[config.mk]
export PLATFORM = ihp-sg13g2
export DESIGN_NAME = chacha_stream_xor
export DESIGN_NICKNAME = d
export VERILOG_FILES = /design/src/rtl/chacha_pkg.sv /design/src/rtl/chacha_ks_buffer.sv /design/src/rtl/chacha_stream_xor.sv
export SDC_FILE = /design/constraint.sdc
export NUM_CORES = 1
export LEC_CHECK = 0
export ABC_AREA = 0
export BUFFER_PORTS_ARGS = -buffer_cell sg13g2_buf_1
export CAP_MARGIN = 20
export CORE_ASPECT_RATIO = 1.5
export CORE_MARGIN = 20
export CORE_UTILIZATION = 54
export CTS_CLUSTER_DIAMETER = 80
export DETAILED_ROUTE_END_ITERATION = 8
export GPL_ROUTABILITY_DRIVEN = 0
export HOLD_SLACK_MARGIN = 0.1
export PLACE_DENSITY_LB_ADDON = 0.12
export SLEW_MARGIN = 15
export SYNTH_ARGS = -nofsm -noshare
export SYNTH_HDL_FRONTEND = slang
export SYNTH_SLANG_ARGS = --single-unit
[constraint.sdc]
create_clock -name clk -period 1.55 [get_ports clk]
set_input_delay 0.31 -clock clk [delete_from_list [all_inputs] [get_ports clk]]
set_output_delay 0.31 -clock clk [all_outputs]
set_load 0.02 [all_outputs]
[src/rtl/chacha_pkg.sv]
// Shared widths, FSM encoding and byte-mask helper for the ChaCha stream XOR block.
package chacha_pkg;
  localparam int CHACHA_BLK_W  = 512;
  localparam int CHACHA_LANE_W = 128;
  localparam int CHACHA_LANES  = 4;
  localparam int CHACHA_KEEP_W = CHACHA_LANE_W / 8;

  typedef enum logic [1:0] {
    ST_IDLE   = 2'd0,
    ST_FETCH  = 2'd1,
    ST_STREAM = 2'd2,
    ST_DRAIN  = 2'd3
  } chacha_state_e;

  typedef logic [CHACHA_LANES-1:0][CHACHA_LANE_W-1:0] chacha_blk_t;

  function automatic logic [CHACHA_LANE_W-1:0] byte_mask(input logic [CHACHA_KEEP_W-1:0] keep);
    logic [CHACHA_LANE_W-1:0] m;
    for (int i = 0; i < CHACHA_KEEP_W; i++) m[8*i +: 8] = {8{keep[i]}};
    return m;
  endfunction
endpackage

[src/rtl/chacha_ks_buffer.sv]
// Keystream block storage, lane counter and valid flags.
// CHACHA_XOR_PREFETCH_EN adds a shadow block that is promoted when the active block runs out.
module chacha_ks_buffer
  import chacha_pkg::*;
(
  input  logic                     clk,
  input  logic                     rst_n,
  input  logic                     clear,
  input  logic                     load,
  input  logic [CHACHA_BLK_W-1:0]  load_data,
  input  logic                     adv,
  input  logic                     adv_last,
  output logic                     act_valid,
  output logic                     shd_valid,
  output logic [1:0]               k,
  output logic [CHACHA_LANE_W-1:0] lane
);
  chacha_blk_t act_blk;
  logic        blk_done, act_nxt;

  assign blk_done = adv && ((k == 2'(CHACHA_LANES-1)) || adv_last);
  assign lane     = act_blk[k];

`ifdef CHACHA_XOR_PREFETCH_EN
  chacha_blk_t shd_blk;

  // a message end discards the prefetched block; a lane-3 roll promotes it
  assign act_nxt = blk_done ? (shd_valid && !adv_last) : act_valid;

  always_ff @(posedge clk or negedge rst_n) begin
    if (!rst_n) begin
      shd_blk   <= '0;
      shd_valid <= 1'b0;
    end else if (clear || (blk_done && adv_last)) begin
      shd_valid <= 1'b0;
    end else begin
      if (blk_done) shd_valid <= 1'b0;
      if (load && act_nxt) begin
        shd_blk   <= load_data;
        shd_valid <= 1'b1;
      end
    end
  end
`else
  assign act_nxt   = blk_done ? 1'b0 : act_valid;
  assign shd_valid = 1'b0;
`endif

  always_ff @(posedge clk or negedge rst_n) begin
    if (!rst_n) begin
      act_blk   <= '0;
      act_valid <= 1'b0;
      k         <= 2'd0;
    end else if (clear) begin
      act_valid <= 1'b0;
      k         <= 2'd0;
    end else begin
      if (adv) k <= blk_done ? 2'd0 : k + 2'd1;
      act_valid <= act_nxt;
`ifdef CHACHA_XOR_PREFETCH_EN
      if (blk_done && shd_valid && !adv_last) act_blk <= shd_blk;
`endif
      if (load && !act_nxt && !(blk_done && adv_last)) begin
        act_blk   <= load_data;
        act_valid <= 1'b1;
      end
    end
  end
endmodule

[src/rtl/chacha_stream_xor.sv]
// Streams 128-bit words through an XOR with ChaCha keystream lanes fetched on demand.
// Optional macro CHACHA_XOR_PREFETCH_EN enables a shadow block for bubble-free streaming.
module chacha_stream_xor
  import chacha_pkg::*;
(
  input  logic                     clk,
  input  logic                     rst_n,
  input  logic                     in_valid,
  output logic                     in_ready,
  input  logic [CHACHA_LANE_W-1:0] in_data,
  input  logic [CHACHA_KEEP_W-1:0] in_keep,
  input  logic                     in_last,
  output logic                     out_valid,
  input  logic                     out_ready,
  output logic [CHACHA_LANE_W-1:0] out_data,
  output logic [CHACHA_KEEP_W-1:0] out_keep,
  output logic                     out_last,
  output logic                     ks_req,
  input  logic                     ks_valid,
  input  logic [CHACHA_BLK_W-1:0]  ks_data,
  input  logic                     flush,
  output logic                     busy
);
  chacha_state_e             state, state_n;
  logic                      ks_req_n, hs, ks_ack, msg_end;
  logic                      act_valid, shd_valid;
  logic [1:0]                k;
  logic [CHACHA_LANE_W-1:0]  lane;

  assign in_ready = (state == ST_STREAM) && (!out_valid || out_ready);
  assign hs       = in_valid && in_ready && !flush;
  assign ks_ack   = ks_valid && ks_req;
  assign msg_end  = hs && in_last;
  assign busy     = (state != ST_IDLE) || act_valid || shd_valid || out_valid;

  chacha_ks_buffer u_buf (
    .clk       (clk),
    .rst_n     (rst_n),
    .clear     (flush),
    .load      (ks_ack && !flush),
    .load_data (ks_data),
    .adv       (hs),
    .adv_last  (in_last),
    .act_valid (act_valid),
    .shd_valid (shd_valid),
    .k         (k),
    .lane      (lane)
  );

`ifdef CHACHA_XOR_PREFETCH_EN
  logic blk_done;
  assign blk_done = hs && (k == 2'(CHACHA_LANES-1));
`endif

  always_comb begin
    state_n  = state;
    ks_req_n = ks_req;
    case (state)
      ST_IDLE:
        if (in_valid && !flush) begin
          state_n  = ST_FETCH;
          ks_req_n = 1'b1;
        end
      ST_FETCH:
        if (flush) begin
          ks_req_n = 1'b0;
          state_n  = ks_valid ? ST_IDLE : ST_DRAIN;
        end else if (ks_valid) begin
          ks_req_n = 1'b0;
          state_n  = ST_STREAM;
        end
      ST_STREAM:
        if (flush || msg_end) begin
          // a prefetch still in flight must be absorbed before the next message
          ks_req_n = 1'b0;
          state_n  = (ks_req && !ks_valid) ? ST_DRAIN : ST_IDLE;
        end else begin
`ifdef CHACHA_XOR_PREFETCH_EN
          if (ks_req) ks_req_n = !ks_valid;
          else        ks_req_n = !shd_valid || blk_done;
          if (blk_done && !shd_valid && !ks_ack) state_n = ST_FETCH;
`else
          if (hs && (k == 2'(CHACHA_LANES-1))) state_n = ST_IDLE;
`endif
        end
      ST_DRAIN:
        if (ks_valid) state_n = ST_IDLE;
      default: state_n = ST_IDLE;
    endcase
  end

  always_ff @(posedge clk or negedge rst_n) begin
    if (!rst_n) begin
      state  <= ST_IDLE;
      ks_req <= 1'b0;
    end else begin
      state  <= state_n;
      ks_req <= ks_req_n;
    end
  end

  always_ff @(posedge clk or negedge rst_n) begin
    if (!rst_n) begin
      out_valid <= 1'b0;
      out_data  <= '0;
      out_keep  <= '0;
      out_last  <= 1'b0;
    end else if (flush) begin
      out_valid <= 1'b0;
    end else if (hs) begin
      out_valid <= 1'b1;
      out_data  <= (in_data ^ lane) & byte_mask(in_keep);
      out_keep  <= in_keep;
      out_last  <= in_last;
    end else if (out_ready) begin
      out_valid <= 1'b0;
    end
  end
endmodule

Word level (Yosys, flattened, before mapping)
Index checks and enable logic that the tools add are counted.

word-level totals
  register bits after elaboration = 664
  bits of input ports = 663
  output and inout port bits = 149
  word-level logic and storage cells = 83

cells by class
  $add $sub $neg = 1
  $lt $le $gt $ge = 1
  equal/unequal tests = 9
  multiplexer cells = 25
  bitwise operators = 3
  reductions and logical operators = 32

operators with widths
  kind                 count
  $bmux 128 s2         1
  $and 128x128->128    1
  $mux 128             1
  $xor 128x128->128    1
  $mux 2               11
  $logic_and 1x1->1    13
  $mux 1               10
  $pmux 2 s4           1
  $reduce_and 4->1     2
  $eq 2x2->1 const B   3
  $reduce_bool 3->1    2
  $logic_not 1->1      5
  $logic_or 1x1->1     5
  $ne 2x2->1 const B   2
  $reduce_and 2->1     2
  $reduce_bool 2->1    2
  $lt 2x3->1 const B   1
  $ne 3x1->1 const B   1
  $ne 3x3->1 const B   1
  $pmux 1 s3           1
  $add 2x1->2 const B  1
  $eq 2x1->1 const B   1
  $logic_not 2->1      1
  $ne 2x1->1 const B   1
  $not 1->1            1

Depth between registers and ports, before layout
Gate-level depths: netlist of the first run.

  depth after elaboration = 12
  mapped depth = 10

Cells and area by module
Synthesis of the first run repeated with hierarchy kept, for this count alone.

unflattened totals
  cells, all modules = 2,025
  area, all modules = 55,950.5 um^2

modules (own cells, without submodules)
  module             instances  cells each  area an instance (um^2)  seq. area each (um^2)
  chacha_ks_buffer   1          1,263       42,017.8                 25,229.2
  chacha_stream_xor  1          762         13,932.7                 7,299.3

Worst setup path after synthesis of the first run
No wires, ideal clock.

  kind = input to register
  from = input flush
  to = register u_buf.act_blk[384] (netlist bit)
  setup time = 0.122 ns
  arrival time = 1.334 ns
  data required time = 1.428 ns
  setup slack = 0.095 ns
  cell stages on the path = 10
  path buffers = 6
  path through = buf_4 > nor2b_2 > buf_8 > nand4_1 > a221oi_1 > buf_4 > buf_16 > buf_16 > buf_16 > mux2_1

on the way
  word-level cells in the longest chain between the ends = 8
  elaborated cells between the ends (all ways) = 12
  classes of those cells = mux (1); bitwise (1); reduce/logical (10)

ends and longest elaborated chain
  item                             line                                              RTL
  from (decl)                      chacha_stream_xor.sv:21                           input logic flush,
  $logic_not 1->1                  chacha_stream_xor.sv:31, chacha_stream_xor.sv:40
  $logic_and 1x1->1                chacha_stream_xor.sv:31                           assign hs = in_valid && in_ready && !flush;
  $logic_and 1x1->1                chacha_ks_buffer.sv:21                            assign blk_done = adv && ((k == 2'(CHACHA_LANES-1)) || adv_last);
  $mux 1                           chacha_ks_buffer.sv:45                            assign act_nxt = blk_done ? 1'b0 : act_valid;
  $logic_not 1->1                  chacha_ks_buffer.sv:63                            if (load && !act_nxt && !(blk_done && adv_last)) begin
  $logic_and 1x1->1 (2 in series)  chacha_ks_buffer.sv:63
  $reduce_and 2->1 (no line) (*)   --
  to (signal assigned)             chacha_ks_buffer.sv:64                            act_blk <= load_data;
  to (decl)                        chacha_ks_buffer.sv:18                            chacha_blk_t act_blk;

Mark *: on every way between the ends. The rest lies on a longest branch, timed or not.
A chain may end at the register's enable or synchronous reset.

Worst setup path in the final report of the first run
  from = register state[1]
  to = register u_buf.act_blk[84] (netlist bit)

on the way
  word-level cells in the longest chain between the ends = 10
  elaborated cells between the ends (all ways) = 12
  classes of those cells = eq/ne (1); mux (1); reduce/logical (10)

ends and longest elaborated chain
  item                                 line                     RTL
  from (decl)                          chacha_stream_xor.sv:24  chacha_state_e state, state_n;
  from (signal assigned)               chacha_stream_xor.sv:97  state <= state_n;
  $eq 2x2->1 (*)                       chacha_stream_xor.sv:30  assign in_ready = (state == ST_STREAM) && (!out_valid || out_ready);
  $logic_and 1x1->1 (*)                chacha_stream_xor.sv:30
  $logic_and 1x1->1 (*) (2 in series)  chacha_stream_xor.sv:31
  $logic_and 1x1->1 (*)                chacha_ks_buffer.sv:21
  $mux 1                               chacha_ks_buffer.sv:45
  $logic_not 1->1                      chacha_ks_buffer.sv:63
  $logic_and 1x1->1                    chacha_ks_buffer.sv:63
  $logic_and 1x1->1 (*)                chacha_ks_buffer.sv:63
  $reduce_and 2->1 (no line) (*)       --

Marks and branches as above.

==> results of run 1 <==
[cell usage after synthesis]
master and count:
sg13g2_a21o_1 4, sg13g2_a21oi_1 4, sg13g2_a221oi_1 4, sg13g2_a22oi_1 3, sg13g2_and2_1 4, sg13g2_and3_1 2
sg13g2_buf_1 40, sg13g2_buf_16 37, sg13g2_buf_2 35, sg13g2_buf_4 10, sg13g2_buf_8 24, sg13g2_dfrbpq_1 664
sg13g2_inv_1 132, sg13g2_mux2_1 529, sg13g2_mux4_1 128, sg13g2_nand2_1 4, sg13g2_nand2b_1 1, sg13g2_nand3_1 130
sg13g2_nand3b_1 2, sg13g2_nand4_1 1, sg13g2_nor2_1 2, sg13g2_nor2b_1 4, sg13g2_nor2b_2 2, sg13g2_nor3_1 1
sg13g2_o21ai_1 134, sg13g2_or2_1 3, sg13g2_or3_1 1, sg13g2_or4_1 1, sg13g2_xor2_1 128
[cell families (layout without fill, tap and decap cells)]
kind of cell,count (synthesis),after routing,synth area share
multiplexers,657,657,0.261
AND/OR/NAND/NOR,158,158,0.0263
XOR/XNOR,128,128,0.0335
AO/OA/AOI/OAI,149,149,0.0251
flip-flops,664,664,0.587
buffers and inverters,278,1645,0.0670
[power breakdown]
part           total (mW)  internal [mW]  switching, mW
combinational        14.1           8.41           5.71
sequential           37.6           34.6           2.96
clock                16.0           10.7           5.24
[flip-flops by register name, indices dropped and copies added (netlist names)]
register / cells
ks_req: 1
out_keep: 16
out_last: 1
u_buf.act_valid: 1
u_buf.k: 2
out_data: 128
out_valid: 1
state: 2
u_buf.act_blk: 512
[path summary, 6_finish.rpt]
check                                              start                             end  slack [ps]  depth (start not counted)
worst max-delay path                state[1]$_DFFE_PN0P_   u_buf.act_blk[84]$_DFFE_PN0P_          30                         10
worst min-delay path                        ks_data[353]  u_buf.act_blk[353]$_DFFE_PN0P_         170                          2
worst max register to register      state[1]$_DFFE_PN0P_   u_buf.act_blk[84]$_DFFE_PN0P_          30                         10
worst min register to register  out_data[60]$_DFFE_PN0P_        out_data[60]$_DFFE_PN0P_         290                          2
max in group asynchronous                          rst_n  u_buf.act_blk[284]$_DFFE_PN0P_         590                          5
min in group asynchronous                          rst_n  u_buf.act_blk[476]$_DFFE_PN0P_         450                          2
[layer usage]
| metal | vias to the layer above | GRT usage |
|---|---|---|
| Metal3 | 373 | 0.228 |
| Metal4 | 2 | 0.00164 |
| Metal5 | - | 0 |
| Metal2 | 10000 | 0.291 |
| Metal1 | 10700 | - |
[worst max-delay path, delay by kind of cell, from the launching register on]
family	cells	cell delay (ps)
mux	1	160
compound gates	1	210
buf+inv	6	630
simple gates	2	190
flops	1	190
[what timing repair did]
action                                  4_1_cts  5_1_grt
endpoints found under the hold margin        81      109
hold buffers                                 79      109
setup buffers                                 6        8
endpoints found under the setup margin       90      386
pin swaps                                     1        2
gates resized for setup                      17      101
[final cells by class]
class / instances / area (sq um)
Sequential cell: 664 / 32500
Fill cell: 4000 / 29300
Multi-Input combinational cell: 1092 / 19200
Timing Repair Buffer: 1398 / 14700
Clock buffer: 115 / 5190
Inverter: 132 / 719
==> flow_results.org, run 1 <==
** Run status
- Run status :: finished with violations
- The final reports fail on max-fanout violations.

** Logic synthesis
- Synthesized cell area :: 55400 sq um
- Cell accounting for the most synthesized area :: sg13g2_dfrbpq_1
- Counting flops and latches in the post-synthesis netlist gives 664.
- Number of synthesis warnings :: 1
- In the post-synthesis netlist, the biggest area contributors are sg13g2_dfrbpq_1 (59%), sg13g2_mux2_1 (17%), sg13g2_mux4_1 (8.8%).
- Post-synth net total :: 2697
- The average instance in the mapped netlist occupies 27.2 sq um.
- Of the post-synthesis cell area, the dominant cell type holds 0.587.
- Sequential cell area fraction in the yosys report :: 0.587
- Yosys cell types :: 29
- Counting every instance in the synthesized netlist gives 2034.

** STA
- For the pin with the worst max-slew slack, the measured transition is 294 ps.
- Slew headroom :: 0.883
- The number of hold-slack violations in the final timing report is 0.
- For this run, the top clock speed supported by timing is 659 MHz.
- Worst hold margin :: 166 ps
- Final number of max-transition violations :: 0
- Setup slack closes at 33.7 ps.
- Time the worst path needs with I/O delays and setup :: 1520 ps
- Across the routed clock network, the largest skew measured is 14.7 ps.
- For the final routed database, the setup TNS stands at 0 ps.
- Setup repair after global routing could not meet its margin everywhere.
- Pins over their fanout limit :: 1
- Final period utilization :: 0.978
- Finish-stage setup viols :: 0

** Route
- Before antenna repair, the detailed router went through 5 iterations.
- The routed layout has 21100 vias.
- Detail-routed net length per standard cell :: 39.8 um
- The routed design has 135000 um of wire.
- Once detail routing completed, the nets flagged for antenna violations numbered 0.
- After detailed routing, the wire length on Metal2 is 66700 um.
- Detailed-routed wire length on Metal4 :: 2460 um
- In the routed layout, each cell is associated on average with a via count of 6.19.
- Count of routing violations after the opening detailed-route iteration :: 1085
- After detailed routing, no signal wire sits above Metal5.
- Metal3 wire len :: 66000 um
- Residual DRC :: 0

** Placement
- Standard cell area after detailed placement :: 62900 sq um
- The wire-length estimate of the detail-placed layout is 108000 um.
- Number of cells in the design after placement :: 3086
- The count of buffers added on input and output ports is 811.
- Pre-CTS setup slack :: -484 ps

** Worst setup path
- Critical path class :: reg2reg
- CP cell instances :: nor2b_2 > buf_2 > and2_1 > a221oi_1 > buf_4 > buf_16 > buf_16 > buf_16 > buf_16 > mux2_1
- Required arrival time at the worst endpoint :: 1760 ps
- Kind of launch point of the worst setup path :: flop
- On the worst path, the slowest cell contributes a delay of 210 ps.
- Crit path top cell by count :: sg13g2_buf_16
- Among all stages on the critical path, the largest delay is contributed by sg13g2_a221oi_1.
- Along the worst path, the maximum fanout reaches 8.
- Data arrival time at the worst-slack endpoint :: 1730 ps
- The worst setup path is captured at a flop.

** Final layout
- After the last flow step, the layout net total stands at 4052.
- Most common cell after layout, fill and taps aside :: sg13g2_buf_1
- The top cell types in the final layout, fill and taps aside, are sg13g2_buf_1 (991), sg13g2_dfrbpq_1 (663), sg13g2_mux2_1 (529).
- Area delta synth->final :: 30.5%
- The number of antenna diodes in the final layout is 0.
- Fraction of final layout cells sized beyond drive strength 1 :: 0.0994
- Once layout is complete, the utilization of the core stands at 0.712.
- Number of standard cells in the layout, taps in and fillers out :: 3401
- After routing the design area is 72300 sq um.

** Hold path
- The worst hold path belongs to the class in2reg.

** Floorplan
- DIE WIDTH :: 302 um
- Area inside the core boundary :: 102000 sq um
- I/O pins :: 812
- TAP cells :: 0
- Vertical die dimension :: 432 um
- The floorplan has 103 rows.
- The die covers 130000 sq um.
- Starting utilization of the core area :: 0.545

** Clock tree
- Insertion delay of the later-clocked pin in the worst-skew pair :: 340 ps
- CTS placed an instance of sg13g2_buf_16 at the clock tree root.
- Total number of clock tree sinks :: 664
- CTS clock-pin slew for the worst setup and hold paths :: 20 ps
- Count of H-tree levels built during CTS :: 4
- Clock tree synthesis inserted a total of 101 buffers.
- No sink is reached through more buffers than the 3 on the longest clock path.
- TritonCTS built the clock tree.

** GRT
- Number of global-route vias before repair :: 22700
- The number of antenna violations at the first check in global routing came to 0.
- GRT Util Overall :: 0.129
- Maximum number of pins on one net before global-route repair :: 17
- Leftover overflow at the end of global routing :: 0
- Global-route wire length before repair :: 189000 um

** Power and ir drop
- For this design the static power due to leakage is 2540 nW.
- IR analysis of the VDD net gives a maximum drop of 12300 uV.
- Power density over the cells :: 935 nW/um^2
- Final Total Pwr :: 67.7 mW

** Job
- Max-capacitance violation count :: 0
Note: power is estimated with default switching activity, not from simulation.
==> run 2, diff against run 1 <==
BUFFER_PORTS_ARGS = unset   (was -buffer_cell sg13g2_buf_1)
CORE_UTILIZATION = 62   (was 54)
DONT_BUFFER_PORTS = 1   (was unset)
==> flow_results.org, run 2 (synthesis gave the netlist of run 1 again) <==
** STA
- Final number of max-transition violations :: 0
- The number of hold-slack violations in the final timing report is 0.
- Dividing the final minimum period by the clock period gives 0.997.
- Slew at the pin closest to its max-slew limit :: 736 ps
- Headroom to the max-slew limit came out at 0.706.
- Final setup slack of the worst path :: 4.21 ps
- Time the worst path needs with I/O delays and setup :: 1550 ps
- Between clock sinks in the finished design, the worst skew comes to 11.1 ps.
- Total negative slack for setup checks :: 0 ps
- Timing would allow up to 647 MHz.
- Finish-stage setup viols :: 0
- Pins over their fanout limit :: 4

** Final layout
- Registers take 32500 sq um.
- Most common cell after layout, fill and taps aside :: sg13g2_dfrbpq_1
- The register with the most flip-flops in the final layout is u_buf.act_blk.
- The register with the most flip-flops in the layout has 512 of them.
- Summing all non-filler instances in the final layout gives an area of 70400 sq um.
- Counting the fill cells in the layout gives 2479.
- The count of cells in the finished layout, fillers not included, comes to 2838.
- Registers with the highest flip-flop counts :: u_buf.act_blk (512), out_data (128), out_keep (16)
- In the layout the commonest cells are sg13g2_dfrbpq_1 (663), sg13g2_dlygate4sd3_1 (589), sg13g2_mux2_1 (529).
- Multi-input combinational cell area :: 19200 sq um
- The area growth from synthesis to layout is 27.0%.
- Fraction of final layout cells sized beyond drive strength 1 :: 0.0920
- Layout Nets :: 3488

** GRT
- The number of global-route vias before repair came to 20800.
- Number of antenna violations at the first check in global routing :: 1
- Maximum number of pins on one net before global-route repair :: 665
- The first global-routing pass estimated 185000 um of wire.
- GRT Util Overall :: 0.144
- Leftover overflow at the end of global routing :: 0

** Worst setup path
- Nature of the critical path endpoint :: flop
- By startpoint and endpoint, the worst setup path is classified as reg2reg.
- Worst Setup SP :: u_buf.k[1]$_DFFE_PN0P_
- FF-to-FF Start :: u_buf.k[1]$_DFFE_PN0P_
- At the worst endpoint, the required time is 1730 ps.
- CP max FO :: 8
- Data arrival time at the worst-slack endpoint :: 1720 ps
- STA classifies the critical path startpoint as a flop.

** Floorplan
- I/O pins :: 812
- From bottom edge to top edge, the die measures 406 um.
- Row count :: 96
- Starting utilization of the core area :: 0.626
- DIE WIDTH :: 284 um
- Area enclosed by the die boundary :: 115000 sq um
- During tapcell insertion the tool placed 0 well taps.
- Area inside the core boundary :: 88500 sq um

** Route
- Residual DRC :: 0
- First drt pass iteration count :: 5
- Final Routed Wirelength :: 145000 um
- Number of vias in the routed layout :: 20900
- DRT antenna net count :: 0
- The first routing iteration left 1784 violations.
- Detail-routed net length per standard cell :: 51.3 um
- Vias per std cell :: 7.35

** Power and ir drop
- IR analysis of the VDD net gives a maximum drop of 19400 uV.
- Relative contribution of the clock network to total power :: 0.237
- Net Sw Frac :: 0.216
- The analysis attributes to cell leakage a power of 1970 nW.
- Comb power frac :: 0.184
- Sequential power share :: 0.580
- Summed over all nets, the switching power comes to 14.6 mW.
- The internal power of the cells totals 53.0 mW.
- Power density over the cells :: 961 nW/um^2

** Job
- Max-capacitance violation count :: 0

** Clock tree
- Clock tree synthesis found a total of 664 sinks.
- Count of H-tree levels built during CTS :: 4
- Insertion delay of the later-clocked pin in the worst-skew pair :: 330 ps
- CTS clock-pin slew for the worst setup and hold paths :: 30 ps
- The root buffer cell chosen for the clock tree is sg13g2_buf_16.
- Number of buffers between clock root and the deepest sink :: 3
- Buffers inserted during clock tree synthesis total 101.
- Clock tree from TritonCTS :: built

** Placement
- Standard cell area after detailed placement :: 55300 sq um
- Pre-CTS setup slack :: -238 ps
- Number of cells in the design after placement :: 2112
- The HPWL after detailed placement is 92800 um.
- Port Buffer Count :: 0

** Run status
- The checks that failed: max-fanout violations.
- Run status :: finished with violations

** Hold path
- The min-delay analysis places its worst path in the category in2async.
-- run 2: cell count changes in the layout (fill, tap and decap cells not counted), moves of 13 or more --
cell,before,now
sg13g2_buf_1,991,102
sg13g2_dlygate4sd3_1,188,589
sg13g2_buf_2,84,55
sg13g2_buf_16,151,116
sg13g2_buf_4,33,20
-- run 2: final timing paths --
check                                                 end  slack (ps)  depth (start not counted)
max in group asynchronous  u_buf.act_blk[386]$_DFFE_PN0P_         430                          1
max                              out_data[51]$_DFFE_PN0P_           4                          7
min                             out_data[118]$_DFFE_PN0P_         120                          0
min in group clk                       ks_req$_DFFE_PN0P_         140                          2
max reg2reg                      out_data[51]$_DFFE_PN0P_           4                          7
min reg2reg                 u_buf.act_blk[48]$_DFFE_PN0P_         310                          1
-- run 2: metal layers --
metal   wire (um)  share of wire  GRT usage  vias to the layer above
Metal2      71000           0.49      0.329                    10500
Metal1          -              -          -                     9543
Metal3      68200           0.47      0.248                      806
Metal5        245         0.0017    0.00167                        -
Metal4       6040          0.042    0.00453                       24
-- run 2: critical path, cell delays in order, from the launching register on --
cell and delay [ps]:
sg13g2_dfrbpq_2 200, sg13g2_buf_8 100, sg13g2_buf_1 220, sg13g2_buf_1 310, sg13g2_mux4_1 220, sg13g2_xor2_1 120, sg13g2_nand3_1 130, sg13g2_o21ai_1 100
-- run 2: timing repair --
| action | 4_1_cts | 5_1_grt |
|---|---|---|
| endpoints found under the hold margin | 661 | 153 |
| pin swaps | 1 | 1 |
| cloned | 0 | 1 |
| endpoints found under the setup margin | 27 | 738 |
| setup buffers | 0 | 4 |
| resized for setup | 4 | 28 |
| hold buffers | 446 | 143 |
-- run 2: area by class of cell --
class / count / area share
sequential: 664 / 0.462
multi-input combinational: 1092 / 0.272
timing repair buffer: 834 / 0.182
clock buffer: 114 / 0.0734
inverter: 132 / 0.0102
clock inverter: 1 / 0.000103
antenna: 1 / 0.0000773
-- run 2: through the flow --
| step | power (mW) | util | hold WS (ps) |
|---|---|---|---|
| 3_5_place_dp | 49.2 | 0.625 | 309 |
| 4_1_cts | 65.8 | 0.766 | 24.1 |
| 2_1_floorplan | 46.5 | - | 291 |
| 3_3_place_gp | 48.7 | 0.625 | 305 |
| 6_report | 67.7 | 0.796 | 116 |
| 5_1_grt | 69.5 | 0.796 | 109 |
-- run 2: power by group through the flow --
stage               Clock [mW]  Sequential, mW  Combinational [mW]
finish                    16.0            39.2                12.4
global route              16.6            39.8                13.2
CTS                       15.8            38.9                11.1
detailed placement           0            39.0                10.2
global placement             0            38.7                9.93
floorplan                    0            37.5                9.01
==> run 3, diff against run 2 <==
PLACE_DENSITY = 0.9   (was unset)
PLACE_DENSITY_LB_ADDON = unset   (was 0.12)
==> flow_results.org, run 3 (synthesis gave the netlist of run 1 again) <==
** Worst setup path
- At the worst endpoint, the required time is 1670 ps.
- Delay of the slowest cell on the worst path :: 230 ps
- Among the stages of the critical path, the cell type that occurs most often is sg13g2_buf_4.
- Broken down by cell family, the worst path's largest delay share belongs to buffers and inverters.
- The worst setup path is launched from a flop.
- Together, buffers and inverters on the worst path number 3.
- CP cell instances :: buf_2 > buf_4 > buf_4 > mux4_1 > xor2_1 > nand3_1 > o21ai_1
- Data arrival time at the worst-slack endpoint :: 1790 ps
- Critical path class :: reg2reg
- STA classifies the critical path endpoint as a flop.
- Cell at the slowest stage of the critical path :: sg13g2_o21ai_1
- Along the worst path, the maximum fanout reaches 8.

** Clock tree
- After clock tree synthesis, the clock-pin slew on the worst setup and hold paths is 30 ps.
- In this run, CTS created clock tree buffers numbering 101.
- Insertion delay of the later-clocked pin in the worst-skew pair :: 340 ps
- TritonCTS built the clock tree.
- The H-tree generated during clock tree synthesis spans 4 levels.
- Master cell of the clock root buffer :: sg13g2_buf_16
- Counting along the longest clock path gives a buffer depth of 3.
- Total number of clock tree sinks :: 664

** Final layout
- After routing the design area is 71100 sq um.
- Most frequent cells in the layout :: sg13g2_dfrbpq_1 (664), sg13g2_dlygate4sd3_1 (539), sg13g2_mux2_1 (528)
- Once layout is complete, the utilization of the core stands at 0.804.
- Of the cells placed in the final design, the portion with a size suffix greater than 1 is 0.108.
- Registers with the highest flip-flop counts :: u_buf.act_blk (512), out_data (128), out_keep (16)
- Layout Nets :: 3481
- Flip-flop count of the largest register after layout :: 512
- Most common cell after layout, fill and taps aside :: sg13g2_dfrbpq_1
- Area delta synth->final :: 28.4%
- 0 antenna diodes ended up in the layout.
- u_buf.act_blk holds more flip-flops than any other register.

** Route
- First drt pass iteration count :: 5
- Wire length on Metal2 :: 86200 um
- In the routed design, unresolved DRC markers number 0.
- Metal3 wire len :: 78300 um
- Dividing the detail-routed wire length by the instance count gives 67.5 um.
- Once detail routing completed, the nets flagged for antenna violations numbered 0.
- The routed design has 191000 um of wire.
- Summed over all nets, wire length on Metal4 after detailed routing comes to 25400 um.
- Count of routing violations after the opening detailed-route iteration :: 3498
- Using the TritonRoute via totals, the vias-per-cell ratio works out to 8.76.
- Number of vias in the routed layout :: 24800

** STA
- The final-report max-slew violation count came to 0.
- The clock arrives with 12.5 ps of skew.
- The number of hold-slack violations in the final timing report is 0.
- Once routing completed, OpenROAD measured the worst setup slack at -120 ps.
- Slew headroom :: 0.792
- Top achievable clock speed :: 599 MHz
- Setup repair after global routing could not meet its margin everywhere.
- Final period utilization :: 1.08
- Setup violations remaining at the end of the flow were counted as 22.
- Pins over their fanout limit :: 5
- Time the worst path needs with I/O delays and setup :: 1670 ps
- For the pin with the worst max-slew slack, the measured transition is 522 ps.

** GRT
- The number of antenna violations at the first check in global routing was 1.
- Maximum number of pins on one net before global-route repair :: 665
- In the global route stage, overall resource usage came out at 0.179.
- The number of global-route vias before repair was 22200.
- Summed over all layers, the global routing overflow is 0.
- Global-route wire length before repair :: 224000 um

** Floorplan
- Row count :: 96
- For this configuration, the core starts out at a cell density of 0.626.
- From bottom edge to top edge, the die measures 406 um.
- 812 I/O pins were placed.
- From left edge to right edge, the die measures 284 um.
- The flow inserted 0 tap cells.
- Area enclosed by the die boundary :: 115000 sq um
- Area inside the core boundary :: 88500 sq um

** Run status
- Run status :: finished with violations
- The final reports fail on max-fanout violations, negative setup slack.

** Placement
- DP HPWL :: 95200 um
- Timing analysis after detailed placement gives a worst setup slack of -252 ps.
- Summing all placed instances gives a cell area of 55600 sq um.
- The count of buffers added on input and output ports is 0.

** Power and ir drop
- Power density over the cells :: 1010 nW/um^2
- Summed over all cells, the static leakage comes to 2010 nW.
- VDD sags by at most 16000 uV.

** Hold path
- The path class of the tightest hold or removal check is in2async.

** Job
- Max-capacitance violation count :: 0
[run 3: power by group]
group | total [mW] | switching (mW) | internal [mW]
Clock | 16.8 | 6.06 | 10.7
Combinational | 14.5 | 6.43 | 8.05
Sequential | 40.5 | 5.88 | 34.6
Total | 71.8 | 18.4 | 53.4
[run 3: path summary, 6_finish.rpt]
check,startpoint,endpoint,slack [ps],cells after the start
hold / removal,rst_n,u_buf.act_blk[89]$_DFFE_PN0P_,80,0
setup / recovery,u_buf.k[1]$_DFFE_PN0P_,out_data[44]$_DFFE_PN0P_,-120,7
setup reg to reg,u_buf.k[1]$_DFFE_PN0P_,out_data[44]$_DFFE_PN0P_,-120,7
max in group asynchronous,rst_n,u_buf.act_blk[259]$_DFFE_PN0P_,740,1
hold reg to reg,u_buf.act_blk[385]$_DFFE_PN0P_,u_buf.act_blk[385]$_DFFE_PN0P_,320,1
min in group clk,ks_data[77],u_buf.act_blk[77]$_DFFE_PN0P_,130,1
[run 3: final cells by class]
class | count | area [sq um]
inverter | 132 | 719
fill | 2142 | 17300
clock buffer | 115 | 5190
timing repair buffer | 827 | 13500
sequential | 664 | 32500
multi-input combinational | 1092 | 19200
[run 3: what timing repair did]
item | in CTS | in global routing
gates cloned | 0 | 2
hold buffers | 452 | 87
endpoints found under the hold margin | 658 | 93
gates resized for setup | 15 | 138
pin swaps | 1 | 6
setup buffers | 4 | 17
endpoints found under the setup margin | 101 | 718
[run 3: per-stage QoR]
step                      hold WS [ps]  instances  total power [mW]  setup TNS (ps)
final                             80.0       2830              71.8            -676
after floorplan                    291       2034              46.5               0
after global routing              71.1       2830              72.8          -11790
after CTS                         25.0       2710              66.8               0
after detailed placement           309       2139              49.6          -22880
after global placement             308       2133              48.6          -19890
[run 3: layer usage]
metal / GRT usage / share of wire / vias up
Metal5: 0.000745 / 0.0054 / -
Metal4: 0.0256 / 0.13 / 106
Metal3: 0.264 / 0.41 / 2485
Metal2: 0.449 / 0.45 / 12700
Metal1: - / - / 9502
